File: src/rtl/inst_fetch_unit.sv
// Instruction fetch unit: accepts fetch addresses from the PC, issues in-order
// reads to instruction memory, buffers returned words in a DEPTH-slot in-order
// queue and hands {addr, instruction} pairs to decode over valid/ready.
// A flush discards everything queued; reads still in flight at that point are
// counted and their responses dropped in the DRAIN state.
// Optional feature macro: ALIGN_CHECK_EN (misaligned fetches become fault
// entries with no memory read, reported on inst_fault).

// Response-protocol checker: memory must never return data with no read pending.
module inst_fetch_unit_chk (
    input logic clock,
    input logic reset,
    input logic mem_valid,
    input logic in_run,
    input logic issued_zero,
    input logic drop_zero
);
    // Flag a returning word that matches no outstanding read.
    always @(posedge clock) begin
        if (!reset) begin
            assert (!(mem_valid && ((in_run && issued_zero) || (!in_run && drop_zero))))
                else $error("inst_fetch_unit: mem_valid with no outstanding read");
        end
    end
endmodule

module inst_fetch_unit #(
    parameter int DEPTH  = 4,
    parameter int ADDR_W = 32,
    parameter int DATA_W = 32
) (
    input  logic              clock,
    input  logic              reset,
    input  logic              req_valid,
    input  logic [ADDR_W-1:0] req_addr,
    output logic              req_ready,
    input  logic              flush,
    output logic              mem_rd,
    output logic [ADDR_W-1:0] mem_addr,
    input  logic              mem_valid,
    input  logic [DATA_W-1:0] mem_data,
    output logic              inst_valid,
    output logic [ADDR_W-1:0] inst_addr,
    output logic [DATA_W-1:0] inst_data,
`ifdef ALIGN_CHECK_EN
    output logic              inst_fault,
`endif
    input  logic              inst_ready
);
    localparam int PW = $clog2(DEPTH);
    localparam int CW = PW + 1;

    typedef enum logic [0:0] {
        ST_RUN   = 1'b0,
        ST_DRAIN = 1'b1
    } state_t;

    state_t            state_q, state_d;
    logic [PW-1:0]     alloc_q, alloc_d;
    logic [PW-1:0]     rd_q, rd_d;
    logic [CW-1:0]     count_q, count_d;
    logic [CW-1:0]     issued_q, issued_d;   // reads issued, data not yet returned
    logic [CW-1:0]     drop_q, drop_d;       // responses still to discard after flush
    logic [DEPTH-1:0]  full_q;
    logic [ADDR_W-1:0] addr_q [DEPTH];
    logic [DATA_W-1:0] data_q [DEPTH];
`ifdef ALIGN_CHECK_EN
    logic [DEPTH-1:0]  fault_q;
`endif

    logic          misalign_s;
    logic          accept_s;
    logic          issue_s;
    logic          pop_s;
    logic          ret_s;        // response for a live slot
    logic          drain_ret_s;  // response to be discarded
    logic          fill_s;
    logic          fill_hit_s;
    logic [PW-1:0] fill_idx_s;
    logic [PW-1:0] scan_idx_s;
    logic          flush_run_s;

`ifdef ALIGN_CHECK_EN
    assign misalign_s = (req_addr[1:0] != 2'b00);
`else
    assign misalign_s = 1'b0;
`endif

    assign flush_run_s = (state_q == ST_RUN) && flush;
    assign req_ready   = !reset && (state_q == ST_RUN) && !flush && (count_q < CW'(DEPTH));
    assign accept_s    = req_valid && req_ready;
    assign issue_s     = accept_s && !misalign_s;
    assign mem_rd      = issue_s;
    assign mem_addr    = {req_addr[ADDR_W-1:2], 2'b00};

    assign inst_valid  = !reset && (state_q == ST_RUN) && (count_q != '0) && full_q[rd_q];
    assign inst_addr   = addr_q[rd_q];
    assign inst_data   = data_q[rd_q];
`ifdef ALIGN_CHECK_EN
    assign inst_fault  = inst_valid && fault_q[rd_q];
`endif
    assign pop_s       = inst_valid && inst_ready;

    assign ret_s       = (state_q == ST_RUN) && mem_valid && (issued_q != '0);
    assign drain_ret_s = (state_q == ST_DRAIN) && mem_valid && (drop_q != '0);
    assign fill_s      = ret_s && fill_hit_s && !flush;

    // Locate the oldest allocated slot still waiting for memory data; fault
    // entries are born full, so they are skipped and ordering is preserved.
    always_comb begin
        fill_hit_s = 1'b0;
        fill_idx_s = rd_q;
        scan_idx_s = rd_q;
        for (int i = 0; i < DEPTH; i++) begin
            scan_idx_s = rd_q + PW'(i);
            if (!fill_hit_s && (CW'(i) < count_q) && !full_q[scan_idx_s]) begin
                fill_hit_s = 1'b1;
                fill_idx_s = scan_idx_s;
            end else begin
                fill_hit_s = fill_hit_s;
            end
        end
    end

    // Next-state logic for pointers, occupancy, outstanding reads and RUN/DRAIN.
    always_comb begin
        state_d  = state_q;
        alloc_d  = alloc_q;
        rd_d     = rd_q;
        count_d  = count_q;
        issued_d = issued_q;
        drop_d   = drop_q;
        case (state_q)
            ST_RUN: begin
                if (flush) begin
                    alloc_d  = '0;
                    rd_d     = '0;
                    count_d  = '0;
                    issued_d = '0;
                    drop_d   = issued_q - {{PW{1'b0}}, ret_s};
                    state_d  = (drop_d != '0) ? ST_DRAIN : ST_RUN;
                end else begin
                    alloc_d  = accept_s ? (alloc_q + 1'b1) : alloc_q;
                    rd_d     = pop_s ? (rd_q + 1'b1) : rd_q;
                    count_d  = count_q + {{PW{1'b0}}, accept_s} - {{PW{1'b0}}, pop_s};
                    issued_d = issued_q + {{PW{1'b0}}, issue_s} - {{PW{1'b0}}, ret_s};
                end
            end
            ST_DRAIN: begin
                if (drain_ret_s) begin
                    drop_d  = drop_q - 1'b1;
                    state_d = (drop_q == CW'(1)) ? ST_RUN : ST_DRAIN;
                end else begin
                    state_d = ST_DRAIN;
                end
            end
            default: begin
                state_d = ST_RUN;
            end
        endcase
    end

    // Control state registers.
    always_ff @(posedge clock) begin
        if (reset) begin
            state_q  <= ST_RUN;
            alloc_q  <= '0;
            rd_q     <= '0;
            count_q  <= '0;
            issued_q <= '0;
            drop_q   <= '0;
        end else begin
            state_q  <= state_d;
            alloc_q  <= alloc_d;
            rd_q     <= rd_d;
            count_q  <= count_d;
            issued_q <= issued_d;
            drop_q   <= drop_d;
        end
    end

    // Slot storage: address on accept, data on fill, full bit cleared on pop.
    always_ff @(posedge clock) begin
        if (reset) begin
            full_q <= '0;
`ifdef ALIGN_CHECK_EN
            fault_q <= '0;
`endif
            for (int i = 0; i < DEPTH; i++) begin
                addr_q[i] <= '0;
                data_q[i] <= '0;
            end
        end else if (flush_run_s) begin
            full_q <= '0;
`ifdef ALIGN_CHECK_EN
            fault_q <= '0;
`endif
        end else begin
            if (accept_s) begin
                addr_q[alloc_q] <= req_addr;
                full_q[alloc_q] <= misalign_s;
`ifdef ALIGN_CHECK_EN
                fault_q[alloc_q] <= misalign_s;
                if (misalign_s) begin
                    data_q[alloc_q] <= '0;
                end
`endif
            end
            if (fill_s) begin
                data_q[fill_idx_s] <= mem_data;
                full_q[fill_idx_s] <= 1'b1;
            end
            if (pop_s) begin
                full_q[rd_q] <= 1'b0;
            end
        end
    end

    inst_fetch_unit_chk u_chk (
        .clock       (clock),
        .reset       (reset),
        .mem_valid   (mem_valid),
        .in_run      (state_q == ST_RUN),
        .issued_zero (issued_q == '0),
        .drop_zero   (drop_q == '0)
    );
endmodule

File: config.mk
export PLATFORM = asap7
export DESIGN_NAME = inst_fetch_unit
export DESIGN_NICKNAME = d
export VERILOG_FILES = /design/src/rtl/inst_fetch_unit.sv
export SDC_FILE = /design/constraint.sdc
export NUM_CORES = 1
export LEC_CHECK = 0
export ABC_AREA = 0
export BUFFER_PORTS_ARGS = -buffer_cell BUFx4_ASAP7_75t_R
export CAP_MARGIN = 30
export CORE_ASPECT_RATIO = 1.25
export CORE_UTILIZATION = 37
export CORNER = WC
export DETAILED_ROUTE_END_ITERATION = 8
export PLACE_DENSITY = 0.68
export SLEW_MARGIN = 20
export SYNTH_ARGS = -nofsm -noshare
export SYNTH_HDL_FRONTEND = slang
export SYNTH_SLANG_ARGS = --single-unit
File: constraint.sdc
# times in ps, capacitances in fF
create_clock -name clock -period 620 [get_ports clock]
set_clock_uncertainty 15 [all_clocks]
set_input_delay 62 -clock clock [delete_from_list [all_inputs] [get_ports clock]]
set_output_delay 62 -clock clock [all_outputs]
set_load 10 [all_outputs]
# After elaboration in Yosys (flattened, before gate mapping)
# Memory sizes are Yosys's and may differ from the RTL's. A register that Yosys moved wholly into a read port is not among the register bits.
# Cells that the tools add are included.
[word_totals]
memories = 2
ram_bits = 256
register_bits = 18
in_bits = 70
out_inout_bits = 99
wordCells = 149
[mem_list]
columns = ["name", "words", "width", "rd", "rd_clocked_by_memory_dff", "wr", "line_no", "rtl"]
rows = [
  ["addr_q", 4, 32, 1, 1, 4, "65", "logic [ADDR_W-1:0] addr_q [DEPTH];"],
  ["data_q", 4, 32, 1, 1, 4, "66", "logic [DATA_W-1:0] data_q [DEPTH];"],
]
[classes]
eq_ne = 3
order_cmp = 14
n_addsub = 10
reduce_logical = 45
bitwise_logic = 6
mux = 62
[ops]
columns = ["cell", "n"]
rows = [
  ["$mux 32", 2],
  ["$reduce_or 32->1", 2],
  ["$mux 4", 7],
  ["$mux 1", 27],
  ["$mux 2", 13],
  ["$logic_and 1x1->1", 24],
  ["$lt 2x3->1 const B", 6],
  ["$mux 3", 4],
  ["$reduce_bool 3->1", 4],
  ["$logic_not 1->1", 9],
  ["$sub 3x1->3", 3],
  ["$and 4x4->4", 2],
  ["$bmux 1 s2", 4],
  ["$not 4->4", 2],
  ["$add 3x1->3", 2],
  ["$demux 1 s2", 3],
  ["$ge 2x1->1 const B", 3],
  ["$lt 1x3->1 const A", 2],
  ["$lt 2x3->1 const A", 2],
  ["$pmux 3 s2", 1],
  ["$reduce_and 2->1", 3],
  ["$add 2x1->2 const B", 2],
  ["$add 2x2->2 const B", 2],
  ["$or 4x4->4", 1],
  ["other kinds (9)", 10],
]

# Longest topological paths before layout
# Gate-level depths: netlist of run 1.
[logic_depth]
depth_word = 27
depth_mapped = 13
ltp_nobuf = 12

# Least setup slack after synthesis of run 1
# OpenSTA, ideal clock, no wires.
[synth_path]
path_type = "input -> register"
start = "input flush"
end = "register count_q[2]"
path_stages = 13
setup_time_ps = 30.0
path_slack_ps = -0.2
arrival_time_ps = 575.2
path_buffers = 3
required_ps = 575.0
path_cell_list = "BUFx2 -> INVx1 -> AND2x2 -> AND4x1 -> BUFx2 -> BUFx2 -> NAND2x1 -> FAx1 -> INVx1 -> OR3x1 -> AO21x1 -> OA21x2 -> NOR2x1"
[synth_between]
elab_chain_len = 7
[synth_lines]
columns = ["element", "line_no", "rtl"]
rows = [
  ["start: declaration", "37", "input logic flush,"],
  ["$logic_not 1->1", "90", "assign req_ready = !reset && (state_q == ST_RUN) && !flush && (count_q < CW'(DEPTH));"],
  ["$logic_and 1x1->1 (2 in series)", "90", ""],
  ["$logic_and 1x1->1", "91", "assign accept_s = req_valid && req_ready;"],
  ["named net mem_rd", "38", "output logic mem_rd,"],
  ["$add 3x1->3", "145", "count_d = count_q + {{PW{1'b0}}, accept_s} - {{PW{1'b0}}, pop_s};"],
  ["$sub 3x1->3", "145", ""],
  ["$mux 3", "135", "if (flush) begin"],
  ["end signal: assignment", "176", "count_q <= count_d;"],
  ["end: declaration", "61", "logic [CW-1:0] count_q, count_d;"],
]
# The timed path passes the listed nets, and every way through them passes these cells.
# A chain may end at the register's enable or synchronous reset.

==> flow_summary.ini, run 1 <==
[finish]
final_area_um2 = 237
n_antenna_cell = 0
drive_above_1_share_pct = 37.8
postLayoutCoreUtil_pct = 43.0
syn_to_final_growth_pct = 15.3
fin_nets = 1943
n_fill_cell = 2631

[synth]
yosysUniqueCellTypes = 37
yosysWarningCount = 1
synth_seq_cells = 276
synth.avg_cell_area_um2 = 0.120
synth_top_flop_cell = DFFHQNx1
async_flop_share_pct = 0
netlist_area_um2 = 205
seq_area_frac_synth_pct = 39.2
synthCells = 1708

[sta]
worst_slew_pin_slew_ps = 228
final-setup-viol-count = 2
fmax_mhz = 1600
worst_hold_slack_ps = 4.85
hold_viol = 0
slew_headroom_pct = 28.9
post-route-period-util_pct = 101
worst_slack_ps = -3.99
drv_slew = 0
fin_crit_ps = 624

[pwr]
p_total_w = 0.000837
vdd_ir_drop_max_uv = 3370
power.density_nw_per_um2 = 3540
power.leakage_nw = 3740

[setup_path]
worst_setup_path_end_kind = primary output
rr_startpoint = rd_q[0]
worstSetupStartpointType = flop
critPathKind = flop to primary output
critPathMaxFanout = 65
critPathArrivalTime_ps = 547
required_ps = 543

[worst_hold_path]
hold_path.startpoint = mem_data[3]
hp-class = input pin to flop

[route]
routed-via-count = 15300
drtIter0Drc = 331
via_per_inst = 7.37
wl_per_cell_um = 2.25
firstDrtPassIters = 3
finalWirelength_mm = 4.67
postRouteAntennaNets = 0
drc = 0

[grt]
m2_usage_pct = 19.0
grt_usage_pct = 8.27
grt_start_max_net_pins = 86
grt_use_m3_pct = 17.9
grt_use_m4_pct = 1.56
top_usage_layer = M2
grt_overflow = 0
grt_pass1_wl_mm = 7.20
grt_pass1_vias = 14300

[run]
maxCapViolCount = 0

[cts]
cts_tree = done
cts_made_buffers = 17
htree_num_levels = 1
clock_path_buffers = 3
clkTransAtPathRegs_ps = 23
clock_latency_ps = 121
cts_root_buf = BUFx8
cts_sinks = 276

[floorplanning]
rows = 97
io_pins = 169
die_width_um = 23.1
fp.dieH_um = 28.3
core-area_um2 = 550
start_util_pct = 37.3
die_area_um2 = 654

[placement]
pre_cts_ws_ps = -5.56
dp_hpwl_mm = 2.86
io_buffers = 166
gp_congestion = 0.546
placed_cell_area_um2 = 220

[outcome]
violations = setup timing
status = complete, but fails checks
==> through the flow <==
step,TNS (ps),cells
4_1_cts,-16.2,2046
3_3_place_gp,0,1945
5_1_grt,-22.9,2074
2_1_floorplan,0,1709
3_5_place_dp,-67.0,1945
6_report,-4.63,2074
==> cells in the mapped netlist, types with 2 or more instances <==
cell type | number | area (um^2)
OAI21x1 | 66 | 7.70
OAI22x1 | 3 | 0.437
AOI211x1 | 3 | 0.525
AND4x1 | 3 | 0.306
XNOR2x2 | 5 | 0.802
NAND2x1 | 110 | 9.62
FAx1 | 2 | 0.408
AOI21x1 | 4 | 0.467
INVx1 | 211 | 9.23
DFFHQNx1 | 276 | 80.5
OR3x1 | 45 | 3.94
OA21x2 | 111 | 11.3
AO21x1 | 294 | 25.7
BUFx3 | 7 | 0.612
AND2x2 | 48 | 4.20
AO22x1 | 2 | 0.262
OR2x2 | 4 | 0.350
BUFx6f | 5 | 0.729
NOR2x1 | 73 | 6.39
NAND3x1 | 2 | 0.321
OA211x2 | 170 | 19.8
AO221x1 | 2 | 0.292
AO31x2 | 2 | 0.467
BUFx2 | 174 | 12.7
AND3x1 | 73 | 6.39
AO32x1 | 2 | 0.233
==> kinds of logic after synthesis <==
logic type,count (synthesis),share of synthesized area (%)
buf+inv,397,11.3
simple gates,362,15.6
fa+ha+maj,2,0.199
other cells,1,0.0213
xor+xnor,6,0.469
flops,276,39.2
compound gates,664,33.2
==> path summary, 6_finish.rpt <==
check	to	slack, ps	depth (start not counted)
min reg2reg	addr_q[3][6]	82	2
max	inst_data[28]	-4	4
min	data_q[1][3]	5	3
max reg2reg	data_q[3][20]	4	11
==> layer usage <==
layer	routed length [um]	vias to the layer above
M1	-	6042
M2	1790	8341
M3	2380	819
M4	399	93
M5	110	0
M6	0	0
M7	0	-
==> timing repair <==
| item | in CTS | in global routing |
|---|---|---|
| gates cloned | 0 | 3 |
| setup endpoints to repair | 50 | 131 |
| hold endpoints to repair | 132 | 9 |
| gates resized for setup | 4 | 39 |
| hold buffers | 72 | 5 |
| setup buffers | 1 | 20 |
| pin swaps | 0 | 6 |
==> layout by cell type, fill, tap and decap left out, drive strengths merged <==
cell type	instances
AND2	48
AND3	73
AND4	3
AND5	1
AO21	294
AO211	1
AO22	3
AO221	2
AO31	2
AO32	2
AOI21	4
AOI211	3
AOI22	1
BUF	355
DFFHQN	276
FA	2
INV	213
NAND2	111
NAND3	2
NOR2	73
NOR3	1
OA21	111
OA211	170
OA22	1
OA31	1
OAI21	66
OAI22	3
OR2	4
OR3	45
OR4	1
TIELO	2
XNOR2	5
XOR2	1
==> sequential cells by signal (all words and copies together) (netlist names), named ones only <==
| signal | count |
|---|---|
| count_q | 3 |
| drop_q | 3 |
| full_q | 4 |
| rd_q | 2 |
| issued_q | 3 |
| state_q | 1 |
| addr_q | 128 |
| data_q | 128 |
| alloc_q | 2 |
==> critical path, stage by stage, from the launching register on <==
cell	delay [ps]
DFFHQNx3	133
BUFx10	70
OA211x2	82
AO21x1	40
BUFx4	59
==> final cells by class <==
type                            count  area (um^2)  area share (%)
Clock inverter                      2        0.190          0.0800
Multi-Input combinational cell   1034          102            43.0
Inverter                          211         9.33            3.94
Tie cell                            2       0.0875          0.0369
Sequential cell                   276         80.5            34.0
Timing Repair Buffer              329         32.6            13.8
Tap cell                          194         5.66            2.39
Clock buffer                       26         6.52            2.75
==> where the power goes <==
group	switching, W	internal [W]
Combinational	0.0000528	0.0000368
Sequential	0.00000308	0.000425
Clock	0.000144	0.000172
Note: power is estimated with default switching activity, not from simulation.
==> inputs of run 2 (changes only) <==
CTS_BUF_LIST = BUFx8_ASAP7_75t_R   (was unset)
GPL_ROUTABILITY_DRIVEN = 0   (was unset)
==> flow_summary.ini, run 2 (synthesis results as in run 1) <==
[outcome]
status = complete, no violations

[sta]
slew_headroom_pct = 25.9
worst_slew_pin_slew_ps = 237
hold_viol = 0
worst_hold_slack_ps = 7.91
fin_crit_ps = 620
rsz0062_at_grt = yes
fmax_mhz = 1610
drv_slew = 0
final-setup-viol-count = 0
post-route-period-util_pct = 100
worst_slack_ps = 0.118

[pwr]
power.density_nw_per_um2 = 3650
vdd_ir_drop_max_uv = 1950
power.leakage_nw = 3680
seq_power_share_pct = 49.8
p_int_w = 0.000655
pwr-share-comb_pct = 10.6
p_clk_share_pct = 39.6
power.switching_w = 0.000201
switching_share_pct = 23.4

[setup_path]
required_ps = 543
worstSetupStartpointType = flop
r2r_setup_slack_ps = 2
critPathMaxFanout = 65
worst_setup_path_end_kind = primary output
critPathKind = flop to primary output
crit_end = inst_data[28]
r2r_end = data_q[2][24]
critPathArrivalTime_ps = 543
reg2reg_depth = 11
rr_startpoint = rd_q[0]

[floorplanning]
die_area_um2 = 654
io_pins = 169
core-area_um2 = 550
rows = 97
fp.dieH_um = 28.3
start_util_pct = 37.3
die_width_um = 23.1

[placement]
pre_cts_ws_ps = -5.56
dp_hpwl_mm = 2.86
io_buffers = 166

[run]
maxCapViolCount = 0

[route]
postRouteAntennaNets = 0
via_per_inst = 7.36
drtIter0Drc = 394
drc = 0
firstDrtPassIters = 3
routed-via-count = 15300
wl_per_cell_um = 2.23
finalWirelength_mm = 4.63

[finish]
multiInputGateArea_um2 = 102
fin_nets = 1935
n_antenna_cell = 0
syn_to_final_growth_pct = 14.8
layout_commonest_cell = AO21x1
regArea_um2 = 80.5
largest_registers = addr_q x128, data_q x128, full_q x4
final_cell_mix = AO21x1 (294), DFFHQNx1 (274), INVx1 (219)
n_fill_cell = 2652
drive_above_1_share_pct = 37.3

[grt]
grt_pass1_vias = 14300
grt_start_max_net_pins = 86
grt_overflow = 0
grt_pass1_wl_mm = 7.19
grt_usage_pct = 8.33

[cts]
clock_path_buffers = 3
clkTransAtPathRegs_ps = 21
clock_latency_ps = 116
cts_tree = done
htree_num_levels = 2
cts_sinks = 276
cts_root_buf = BUFx8
cts_made_buffers = 36

[worst_hold_path]
hp-class = input pin to flop
-- run 2: cell types whose count changed in the layout (fill, tap and decap cells not counted), moves of 2 or more --
cell     delta
BUFx6f      -3
INVx1      +11
BUFx4f      -5
BUFx8      +42
BUFx10      -4
BUFx3       +3
BUFx16f    -14
BUFx12f     -2
BUFx2      -23
-- run 2: layout make-up --
cell class                      count  area share (%)
Tap cell                          194            2.40
Sequential cell                   276            34.2
Inverter                          211            3.95
Clock inverter                     13           0.260
Tie cell                            2          0.0371
Timing Repair Buffer              302            12.6
Multi-Input combinational cell   1034            43.2
Clock buffer                       45            3.34
-- run 2: critical path: stages, from the launching register on --
cell	delay, ps
DFFHQNx3	132
BUFx10	69
OA211x2	83
AO21x1	40
BUFx4	59
-- run 2: metal layers --
metal  share of wire [%]  wire length [um]  GRT usage, %
M2                    38              1750          18.6
M6                     0                 0             0
M4                   9.3               433          2.31
M7                     0                 0             0
M5                   2.5               116          1.62
M3                    50              2330          17.8
-- run 2: power groups by stage --
stage	Combinational, W	Sequential [W]	Clock, W
after CTS	0.0000900	0.000428	0.000346
after floorplan	0.0000624	0.000442	0
after global routing	0.0000947	0.000428	0.000361
final	0.0000910	0.000428	0.000341
after global placement	0.0000856	0.000442	0
after detailed placement	0.0000858	0.000442	0
-- run 2: timing repair --
item	in CTS	in global routing
gates resized for setup	3	23
setup buffers	1	10
pin swaps	0	2
gates cloned	0	1
setup endpoints to repair	29	126
endpoints found under the hold margin	132	17
hold buffers	46	16
-- run 2: how the worst min path moves through the flow --
| stage | end | slack (ps) | depth (start not counted) | startpoint |
|---|---|---|---|---|
| finish | addr_q[0][10] | 8 | 3 | req_addr[10] |
| global route | addr_q[2][0] | 0.2 | 3 | req_addr[0] |
| CTS | addr_q[0][18] | 0.1 | 3 | req_addr[18] |
| detailed placement | addr_q[3][10] | 82 | 2 | addr_q[3][10] |
| global placement | addr_q[3][24] | 82 | 2 | addr_q[3][24] |
| floorplan | addr_q[0][0] | 60 | 1 | req_addr[0] |
-- run 2: stage by stage --
stage	cells	cell area, um^2	power [W]	setup TNS [ps]	util, %
global placement	1945	220	0.000528	0	40.1
finish	2077	236	0.000860	0	42.8
CTS	2050	232	0.000864	0	42.2
global route	2077	236	0.000884	-61.1	42.8
detailed placement	1945	220	0.000528	-67.0	40.1
floorplan	1709	205	0.000504	0	-
==> inputs of run 3 (changes only) <==
CORE_UTILIZATION = 55   (was 37)
PLACE_DENSITY = 0.81   (was 0.68)
==> flow_summary.ini, run 3 (synthesis results as in run 1) <==
[setup_path]
worst_setup_path_end_kind = flop
r2r_setup_slack_ps = 9
worstSetupStartpointType = flop
cpPeakStageDelay_ps = 90
startpoint = rd_q[0]
required_ps = 698
r2r_end = data_q[1][15]
path_delay_family = compound AO/OA/AOI/OAI gates
critPathKind = flop to flop
cp_slowest_cell = DFFHQNx1
critPathMaxFanout = 22
reg2reg_depth = 11
path_cells = BUFx6f -> NAND2x1 -> OA211x2 -> AO21x1 -> AO32x1 -> BUFx2 -> NAND3x1 -> AO31x2 -> BUFx5 -> OA211x2 -> AO21x1
cp.buffers_inverters = 3
critPathArrivalTime_ps = 688
rr_startpoint = rd_q[0]

[finish]
final_cell_mix = AO21x1 (294), DFFHQNx1 (274), INVx1 (219)
n_antenna_cell = 0
largest_registers = addr_q x128, data_q x128, full_q x4
drive_above_1_share_pct = 36.7
postLayoutCoreUtil_pct = 63.6
syn_to_final_growth_pct = 13.9
fin_nets = 1916
n_fill_cell = 1891
layout_commonest_cell = AO21x1

[grt]
grt_start_max_net_pins = 98
grt_usage_pct = 11.0
grt_pass1_vias = 14000
grt_overflow = 0
grt_pass1_wl_mm = 6.69

[sta]
post-route-period-util_pct = 98.5
hold_viol = 0
fin_crit_ps = 611
final-setup-viol-count = 0
fmax_mhz = 1640
worst_hold_slack_ps = 4.96
slew_headroom_pct = 28.4
worst_slew_pin_slew_ps = 229
rsz0062_at_grt = yes
drv_slew = 0

[floorplanning]
start_util_pct = 55.9
core-area_um2 = 367
io_pins = 169
fp.dieH_um = 23.6
die_area_um2 = 455
die_width_um = 19.3
rows = 79

[worst_hold_path]
min_to = addr_q[1][17]
hp-class = input pin to flop
min_delay_path_depth = 3
hold_path.startpoint = reset

[run]
maxCapViolCount = 0

[pwr]
vdd_ir_drop_max_uv = 1500
power.density_nw_per_um2 = 3610
power.leakage_nw = 3710

[cts]
cts_sinks = 276
htree_num_levels = 2
cts_made_buffers = 34
clock_path_buffers = 3
clock_latency_ps = 115
cts_root_buf = BUFx8
clkTransAtPathRegs_ps = 24
cts_tree = done

[route]
drtIter0Drc = 331
via_per_inst = 7.48
wl_per_cell_um = 2.11
drc = 0
routed-via-count = 15100
firstDrtPassIters = 4
postRouteAntennaNets = 0
finalWirelength_mm = 4.27

[outcome]
status = complete, no violations

[placement]
dp_hpwl_mm = 2.61
io_buffers = 166
## run 3: worst min-delay path, stage by stage
cell and delay [ps]:
BUFx6f 42, OAI21x1 22, OA21x2 25
## run 3: repair_timing
action / 4_1_cts / 5_1_grt
hold buffers: 33 / 0
setup buffers: 3 / 13
hold endpoints to repair: 130 / 0
cloned: 0 / 4
setup endpoints to repair: 42 / 135
gates resized for setup: 2 / 26
pin swaps: 0 / 3
## run 3: layout make-up
cell class	instances	area, um^2	area share, %
Clock buffer	42	7.35	3.14
Clock inverter	15	0.744	0.318
Inverter	211	9.32	3.99
Multi-Input combinational cell	1034	102	43.6
Sequential cell	276	80.5	34.4
Tap cell	158	4.61	1.97
Tie cell	2	0.0875	0.0374
Timing Repair Buffer	285	29.3	12.5
## run 3: metal layers
layer	share of wire, %	up-vias	global-route usage (%)	wire [um]
M1	-	6000	-	-
M2	35	8097	24.5	1480
M3	50	901	23.7	2150
M4	12	129	3.01	512
M5	2.9	0	2.34	122
M6	0	0	0	0
M7	0	-	0	0
## run 3: how the worst max path moves through the flow
| stage | end | slack (ps) | cells after the start |
|---|---|---|---|
| floorplan | data_q[0][10] | 10 | 11 |
| global placement | count_q[2] | -0.3 | 14 |
| detailed placement | count_q[2] | -2 | 14 |
| CTS | mem_rd | 0.1 | 5 |
| global route | data_q[1][15] | -7 | 11 |
| finish | data_q[1][15] | 9 | 11 |
## run 3: per-stage QoR
stage | instances | TNS (ps) | power [W] | setup slack (ps) | area [um^2]
finish | 2023 | 0 | 0.000845 | 9.33 | 234
floorplan | 1709 | 0 | 0.000504 | 9.54 | 205
CTS | 2004 | 0 | 0.000847 | 0.134 | 230
detailed placement | 1911 | -3.14 | 0.000528 | -1.92 | 220
global route | 2023 | -192 | 0.000864 | -6.84 | 234
global placement | 1911 | -0.314 | 0.000527 | -0.314 | 220
## run 3: power breakdown
part           internal [W]  leakage [nW]  switching (W)   total, W
logic             0.0000341          2860      0.0000514  0.0000884
registers          0.000424           701     0.00000311   0.000428
clock network      0.000183           146       0.000145   0.000328
